### config.mk
export PLATFORM = asap7
export DESIGN_NAME = uart_receiver_ctrl
export DESIGN_NICKNAME = d
export VERILOG_FILES = /design/src/rtl/uart_receiver_ctrl.sv
export SDC_FILE = /design/constraint.sdc
export NUM_CORES = 1
export LEC_CHECK = 0
export ABC_AREA = 1
export BUFFER_PORTS_ARGS = -buffer_cell BUFx2_ASAP7_75t_R
export CORE_ASPECT_RATIO = 1.75
export CORE_MARGIN = 1.5
export CORE_UTILIZATION = 30
export CORNER = WC
export DETAILED_ROUTE_END_ITERATION = 10
export SYNTH_ARGS = -nofsm -noshare
export SYNTH_HDL_FRONTEND = slang
export SYNTH_SLANG_ARGS = --single-unit
### constraint.sdc
# times in ps, capacitances in fF
create_clock -name pclk -period 690 [get_ports pclk]
set_clock_uncertainty 20 [all_clocks]
set_input_delay 103.5 -clock pclk [delete_from_list [all_inputs] [get_ports pclk]]
set_output_delay 103.5 -clock pclk [all_outputs]
set_load 10 [all_outputs]
### src/rtl/uart_receiver_ctrl.sv
// UART receive sequencer for a 16x oversampled line: qualifies the start bit,
// strobes the voting and receive shift registers, and flags frame completion.
module uart_receiver_ctrl (
  input  logic       pclk,
  input  logic       presetn,
  input  logic       baud_tick,
  input  logic       rx_enable,
  input  logic       rx_raw,
  input  logic       rx_data,
  input  logic [1:0] wls,
  input  logic       pen,
  input  logic       all_zero,
  output logic       voting_shift_en,
  output logic       receive_shift_en,
  output logic       error_check,
  output logic       rx_done,
  output logic       break_detect,
  output logic       rx_busy
);

  // state | meaning
  // IDLE  | line idle, waiting for rx_raw low while enabled
  // START | start bit: checked at sample 10, then wait for sample wrap
  // DATA  | data/parity/stop bits shifted at sample 10 of each bit
  // CHECK | single cycle: frame complete, qualify errors
  typedef enum logic [1:0] {
    IDLE  = 2'd0,
    START = 2'd1,
    DATA  = 2'd2,
    CHECK = 2'd3
  } state_t;

  state_t     state;
  logic [3:0] sample_cnt;
  logic [3:0] bit_cnt;
  logic [1:0] wls_lat;
  logic       pen_lat;
  logic [3:0] frame_len;
  logic       in_frame;
  logic       vote_window;
  logic       mid_bit;

  // start bit is not shifted, so the frame is data + parity + stop
  assign frame_len   = 4'd6 + {2'b00, wls_lat} + {3'b000, pen_lat};
  assign in_frame    = (state == START) || (state == DATA);
  assign vote_window = (sample_cnt >= 4'd7) && (sample_cnt <= 4'd9);
  assign mid_bit     = baud_tick && (sample_cnt == 4'd10);

  always_ff @(posedge pclk or negedge presetn) begin
    if (!presetn) begin
      state      <= IDLE;
      sample_cnt <= 4'd0;
      bit_cnt    <= 4'd0;
      wls_lat    <= 2'd0;
      pen_lat    <= 1'b0;
    end else begin
      case (state)
        IDLE: begin
          sample_cnt <= 4'd0;
          bit_cnt    <= 4'd0;
          if (rx_enable && !rx_raw) begin
            state   <= START;
            wls_lat <= wls;
            pen_lat <= pen;
          end
        end
        START: begin
          if (!rx_enable) begin
            state      <= IDLE;
            sample_cnt <= 4'd0;
          end else if (baud_tick) begin
            if ((sample_cnt == 4'd10) && rx_data) begin
              state      <= IDLE;
              sample_cnt <= 4'd0;
            end else begin
              sample_cnt <= sample_cnt + 4'd1;
              if (sample_cnt == 4'd15) begin
                state   <= DATA;
                bit_cnt <= 4'd0;
              end
            end
          end
        end
        DATA: begin
          if (!rx_enable) begin
            state      <= IDLE;
            sample_cnt <= 4'd0;
          end else if (baud_tick) begin
            sample_cnt <= sample_cnt + 4'd1;
            if (sample_cnt == 4'd10) begin
              bit_cnt <= bit_cnt + 4'd1;
              // leave as soon as the stop bit is sampled, not at its end
              if ((bit_cnt + 4'd1) == frame_len) state <= CHECK;
            end
          end
        end
        CHECK: begin
          state      <= IDLE;
          sample_cnt <= 4'd0;
        end
        default: begin
          state      <= IDLE;
          sample_cnt <= 4'd0;
        end
      endcase
    end
  end

  assign voting_shift_en  = baud_tick && in_frame && vote_window;
  assign receive_shift_en = mid_bit && (state == DATA);
  assign error_check      = (state == CHECK);
  assign rx_done          = (state == CHECK);
  assign break_detect     = rx_done && all_zero;
  assign rx_busy          = (state != IDLE);

endmodule

==> out/qor.csv, run 1 <==
stage,metric,value,unit
synth,synthesized-area fraction occupied by adder cells,0,
setup_path,crit-path max cell delay,105,ps
synth,post-synthesis compound-gate area fraction,0.209,
setup_path,Startpoint Class,flip-flop,
synth,share of the synthesized area in the top cell type,0.292,
drt,M3 Wirelength,169,um
timing,setup TNS,0,ps
grt,first-pass GRT wire length,482,um
synth,Yosys warnings,1,
pwr,Seq pwr share,0.269,
clock_tree,Clock Root Buffer,BUFx2,
synth,Synth area leaders,"DFFASRHQNx1 (29%), NOR2x1 (9.3%), NAND2x1 (8.3%)",
pwr,Lkg Pwr,193,nW
clock_tree,Worst-Skew Late Latency,61,ps
cells_and_area,share of layout cells above drive strength 1,0.271,
floorplanning,Initial Util,0.309,
timing,final slew viol count,0,
floorplanning,die width,8.67,um
clock_tree,Post-CTS Setup Bufs,0,
grt,total gr overflow,0,
setup_path,most common cell type on the critical path,AND3x1,
cells_and_area,P&R area growth vs syn,21.6,%
drt,DR vias,1114,
setup_path,Crit. End Element,output pin,
floorplanning,FP Rows,36,
drt,Wirelength per Cell,1.19,um
timing,minimum clock period,526,ps
floorplanning,Placeable Area,54.6,um2
placement,Post-DP HPWL,256,um
setup_path,Critical Path Fanout Max,4,
drt,Routed Antenna Nets,0,
clock_tree,H-Tree Level Count,1,
pwr,power per cell area,5080,nW/um2
placement,PortBufs,15,
clock_tree,CTS tree,done,
drt,DRC,0,
synth,simple logic cell fraction of the synthesized area,0.356,
cells_and_area,antenna cell count,0,
flow_run,max-capacitance violation count,0,
timing,Final Setup Violations,0,
setup_path,FF-to-FF path depth,8,
clock_tree,PostCTS Resize Cnt,0,
drt,routed length on M4,11,um
synth,Post-Syn Area per Cell,0.122,um2
outcome,status,"complete, no violations",
timing,RSZ-0062 raised after global routing,false,
cells_and_area,Post-layout nets,177,
grt,GRT Overall Usage,0.0332,
timing,Worst Max-Slew Pin Slew,114,ps
setup_path,worst r2r src,bit_cnt[0],
setup_path,CP arrival,403,ps
setup_path,CP top delay family,flip-flops,
drt,Starting DRT DRC Count,14,
drt,wl on M2,90,um
setup_path,"Cell Chain, Critical Path",INVx1 > AND3x1 > AO22x1 > AND3x1 > BUFx2,
setup_path,Stages on worst setup path,5,
pwr,switching pwr,0.0549,mW
synth,synth cell count leaders,"INVx1 (18), NOR2x1 (18), NAND2x1 (16)",
grt,largest net degree at the start of global routing,14,
pwr,Clock Power Share,0.098,
setup_path,kind of critical path,reg -> out,
drt,DRT Pass-1 Iters,2,
synth,largest area contributor in the netlist,DFFASRHQNx1,
synth,Yosys cell types,25,
synth,"flops & latches, synth",13,
clock_tree,hold_buf cts,0,
placement,gp weighted congestion,0.513,
floorplanning,Ports,16,
synth,post-synthesis xor/xnor area fraction,0.0570,
worst_hold_path,Min-Delay Path Class,in -> async,
floorplanning,DIE AREA,112,um2
pwr,VDD IR max,1.80,mV
placement,Placement Setup Slack,240,ps
clock_tree,clock sink total,13,
grt,vias in the first global route,1132,
pwr,P_int,0.0493,mW
setup_path,"Data required, critical path",567,ps
timing,setup ws final,164,ps
synth,ys flop type,DFFASRHQNx1,
drt,final wirelength,284,um
synth,register area share after synthesis,0.292,
synth,ys async rst share,1.00,
timing,Slew HR,0.642,
clock_tree,cts bufs inserted,3,
floorplanning,Die Y,12.9,um
clock_tree,clock transition at the registers of the reported paths,39,ps
clock_tree,Bufs on Longest Clock Path,2,
pwr,sw frac,0.525,
drt,Vias per Instance,4.68,
pwr,Pwr Total,0.104,mW
synth,Synth Cell Area,16.9,um2
setup_path,RR Endpoint,state[0],
setup_path,WP buf/inv,2,
timing,Final Hold Viols,0,
timing,f_max,1.90,GHz
timing,fin crit share,0.763,
synth,Post-Syn Instances,138,
synth,main combinational cell family by area after synthesis,simple AND/OR/NAND/NOR gates,
pwr,Comb power frac,0.633,
setup_path,CP max-delay cell,DFFASRHQNx1,
setup_path,Worst R2R Setup Slack,256,ps
==> layout make-up <==
cell class,instances,area [um2]
Timing Repair Buffer,15,1.09
Multi-Input combinational cell,99,10.5
Inverter,22,1.05
Tap cell,72,2.10
Clock buffer,4,0.292
Fill cell,299,34.1
Sequential cell,13,4.93
Tie cell,13,0.569
==> worst max path at each step <==
stage | start | to | slack [ps]
2_1_floorplan | state[0] | pen_lat | 244
3_3_place_gp | sample_cnt[0] | voting_shift_en | 242
3_5_place_dp | sample_cnt[0] | voting_shift_en | 240
4_1_cts | sample_cnt[0] | voting_shift_en | 162
5_1_grt | sample_cnt[0] | voting_shift_en | 149
6_report | sample_cnt[0] | voting_shift_en | 164
==> power groups by stage <==
| stage | Clock [mW] | Sequential (mW) | Combinational [mW] |
|---|---|---|---|
| floorplan | 0 | 0.0273 | 0.0617 |
| global placement | 0 | 0.0285 | 0.0665 |
| detailed placement | 0 | 0.0286 | 0.0665 |
| CTS | 0.0106 | 0.0282 | 0.0667 |
| global route | 0.0111 | 0.0287 | 0.0699 |
| finish | 0.0102 | 0.0281 | 0.0661 |
==> through the flow <==
stage / utilization / hold WS, ps / instances / cell area, um2
global placement: 0.371 / 64.2 / 234 / 20.2
detailed placement: 0.371 / 63.4 / 234 / 20.2
CTS: 0.376 / 21.5 / 238 / 20.5
global route: 0.376 / 21.1 / 238 / 20.5
finish: 0.376 / 21.2 / 238 / 20.5
floorplan: - / 55.3 / 150 / 17.4
==> kinds of logic (layout without fill, tap and decap cells) <==
family          Yosys count  after routing
simple gates             60             60
compound gates           33             33
buf+inv                  25             41
flops                    13             13
xor+xnor                  6              6
other cells               1             13
==> flip-flops by register name, summed over array words and instances (netlist names) <==
name and flops:
sample_cnt 4, wls_lat 2, state 2, pen_lat 1, bit_cnt 4
==> layer usage <==
layer | share of wire | up-vias | GRT usage
M2 | 0.32 | 600 | 0.0525
M6 | 0 | 0 | 0
M4 | 0.039 | 12 | 0.00931
M1 | - | 478 | -
M3 | 0.60 | 24 | 0.0806
M7 | 0 | - | 0
M5 | 0.042 | 0 | 0.0166
==> cells in the final DEF, fill, tap and decap left out, types with 2 or more instances in the layout <==
cell         synthesis  routed
OAI21x1              9       9
AO21x1              13      13
AO22x1               2       2
INVx1               18      18
AND3x1               6       6
NAND3x1              4       4
AND2x2               6       6
XOR2x2               5       5
AOI21x1              7       7
BUFx2                1      19
DFFASRHQNx1         13      13
TIEHIx1              1      13
INVx3                2       2
NAND2x2              6       6
NAND2x1             16      16
NOR2x1              18      18
INVx2                2       2
Power figures use the tool's default switching activity.
==> run 2, diff against run 1 <==
==> constraint.sdc (replaced) <==
# times in ps, capacitances in fF
create_clock -name pclk -period 520 [get_ports pclk]
set_clock_uncertainty 20 [all_clocks]
set_input_delay 78 -clock pclk [delete_from_list [all_inputs] [get_ports pclk]]
set_output_delay 78 -clock pclk [all_outputs]
set_load 10 [all_outputs]
==> run 2 against run 1 <==
Effect of this change:
- critical path depth did not move
- sequential cell count did not move
- non-clock buffer count rose by 1
- global-route usage rose by 0.061 points
- count of clock-buffer cells in the layout did not move
- routed wire length rose by 1.1%
- clock power rose by 33%
- cell area rose by 0.43%
- combinational power rose by 33%
- worst setup slack got worse by 140 ps
- critical endpoint unchanged
- register-to-register slack got worse by 170 ps
==> out/qor.csv, run 2 (synthesis gave the netlist of run 1 again) <==
stage,metric,value,unit,change
pwr,switching pwr,0.0731,mW,+33%
clock_tree,clock transition at the registers of the reported paths,36,ps,-3 ps
setup_path,Critical Path Fanout Max,4,,unchanged
drt,final wirelength,287,um,+1.1%
timing,Final Setup Violations,0,,unchanged
drt,Wirelength per Cell,1.20,um,+0.63%
cells_and_area,antenna cell count,0,,unchanged
setup_path,Worst R2R Setup Slack,90,ps,-166 ps
cells_and_area,P&R area growth vs syn,22.1,%,
setup_path,most common cell type on the critical path,AND3x1,,
setup_path,Startpoint Class,flip-flop,,
setup_path,CP arrival,401,ps,about the same
grt,largest net degree at the start of global routing,14,,unchanged
floorplanning,Ports,16,,unchanged
cells_and_area,largest registers,"bit_cnt x4, sample_cnt x4",,
grt,first-pass GRT wire length,491,um,+1.9%
drt,DR vias,1155,,+3.7%
timing,final slew viol count,0,,unchanged
pwr,VDD IR max,1.89,mV,+4.9%
drt,Routed Antenna Nets,0,,unchanged
timing,setup ws final,20.5,ps,-143 ps
pwr,Comb power frac,0.633,,about the same
pwr,sw frac,0.526,,+0.000875
floorplanning,die width,8.67,um,unchanged
cells_and_area,Util after Layout,0.378,,+0.00160
pwr,Pwr Total,0.139,mW,+33%
timing,WHS,18.1,ps,-3.10 ps
floorplanning,Die Y,12.9,um,unchanged
drt,DRC,0,,unchanged
timing,Worst Max-Slew Pin Slew,110,ps,-4.31 ps
setup_path,RR Endpoint,state[1],,
placement,gp weighted congestion,0.521,,+1.5%
flow_run,max-capacitance violation count,0,,unchanged
clock_tree,clock sink total,13,,unchanged
outcome,status,"complete, no violations",,
drt,Starting DRT DRC Count,9,,-5
setup_path,worst r2r src,sample_cnt[0],,
grt,total gr overflow,0,,unchanged
floorplanning,FP Rows,36,,unchanged
setup_path,CP top delay family,flip-flops,,
setup_path,WP buf/inv,2,,unchanged
setup_path,"Cell Chain, Critical Path",INVx1 > AND3x1 > AO22x1 > AND3x1 > BUFx3,,
cells_and_area,most frequent cells in the layout,"BUFx2 (19), INVx1 (18), NOR2x1 (18)",,
setup_path,Crit. End Element,output pin,,
timing,fin crit share,0.961,,
setup_path,CP max-delay cell,DFFASRHQNx1,,
placement,PortBufs,15,,unchanged
timing,Slew HR,0.656,,+0.0135
clock_tree,Worst-Skew Late Latency,62,ps,about the same
cells_and_area,"most common cell after layout, fill and taps aside",BUFx2,,
timing,Final Hold Viols,0,,unchanged
clock_tree,cts bufs inserted,3,,unchanged
pwr,power per cell area,6730,nW/um2,+32%
cells_and_area,Post-layout nets,178,,+0.56%
timing,minimum clock period,499,ps,
floorplanning,DIE AREA,112,um2,unchanged
setup_path,FF-to-FF path depth,9,,+1
pwr,Seq pwr share,0.269,,about the same
setup_path,kind of critical path,reg -> out,,
floorplanning,Initial Util,0.309,,unchanged
floorplanning,Placeable Area,54.6,um2,unchanged
clock_tree,CTS tree,done,,
pwr,P_int,0.0655,mW,+33%
timing,RSZ-0062 raised after global routing,false,,
worst_hold_path,Min-Delay Path Class,in -> async,,
clock_tree,H-Tree Level Count,1,,unchanged
timing,f_max,2.00,GHz,
clock_tree,Clock Root Buffer,BUFx2,,
timing,setup TNS,0,ps,unchanged
drt,Vias per Instance,4.83,,+3.2%
grt,vias in the first global route,1138,,+0.53%
drt,DRT Pass-1 Iters,2,,unchanged
setup_path,"Data required, critical path",422,ps,-145 ps
grt,GRT Overall Usage,0.0339,,+0.000611
placement,Placement Setup Slack,86.8,ps,-154 ps
cells_and_area,share of layout cells above drive strength 1,0.275,,+0.00436
clock_tree,Bufs on Longest Clock Path,2,,unchanged
setup_path,crit-path max cell delay,106,ps,about the same
placement,Post-DP HPWL,255,um,-0.47%
pwr,Clock Power Share,0.098,,about the same
pwr,Lkg Pwr,195,nW,+1.1%
## run 2: cell count changes in the layout (fill, tap and decap cells not counted), sizes merged
cell  previous run  this run
BUF             19        20
## run 2: layer usage
| layer | GRT usage | up-vias | wire length [um] | part of all wire |
|---|---|---|---|---|
| M5 | 0.0188 | 0 | 15 | 0.052 |
| M2 | 0.0560 | 623 | 90 | 0.31 |
| M7 | 0 | - | 0 | 0 |
| M1 | - | 480 | - | - |
| M6 | 0 | 0 | 0 | 0 |
| M4 | 0.0104 | 12 | 15 | 0.052 |
| M3 | 0.0779 | 40 | 166 | 0.58 |
## run 2: per-stage QoR
stage | std cells | area, um2
3_3_place_gp | 234 | 20.2
6_report | 239 | 20.6
5_1_grt | 239 | 20.6
2_1_floorplan | 150 | 17.4
3_5_place_dp | 234 | 20.2
4_1_cts | 239 | 20.6
## run 2: layout make-up
class,count,area [um2]
flip-flops and latches,13,4.93
inverters,22,1.05
tie cells,13,0.569
well taps,72,2.10
fillers,307,34.0
multi-input cells,99,10.5
repair buffers,16,1.18
clock buffers,4,0.292
## run 2: power by group through the flow
stage                     Sequential, mW  Clock (mW)  Combinational [mW]
after detailed placement          0.0380           0              0.0884
after global placement            0.0381           0              0.0882
after floorplan                   0.0362           0              0.0819
final                             0.0374      0.0136              0.0878
after CTS                         0.0376      0.0139              0.0886
after global routing              0.0382      0.0147              0.0928
## run 2: how the worst max path moves through the flow
stage,to,slack [ps],startpoint,depth (start not counted)
finish,voting_shift_en,21,sample_cnt[0],5
global route,voting_shift_en,1,sample_cnt[0],5
CTS,voting_shift_en,9,sample_cnt[0],5
detailed placement,voting_shift_en,87,sample_cnt[0],5
global placement,voting_shift_en,81,sample_cnt[0],5
floorplan,pen_lat,74,state[0],5
## run 2: repair_timing
item	CTS	global route
endpoints found under the setup margin	0	1
hold buffers	1	0
hold endpoints to repair	13	0
gates resized for setup	0	1
setup buffers	0	0
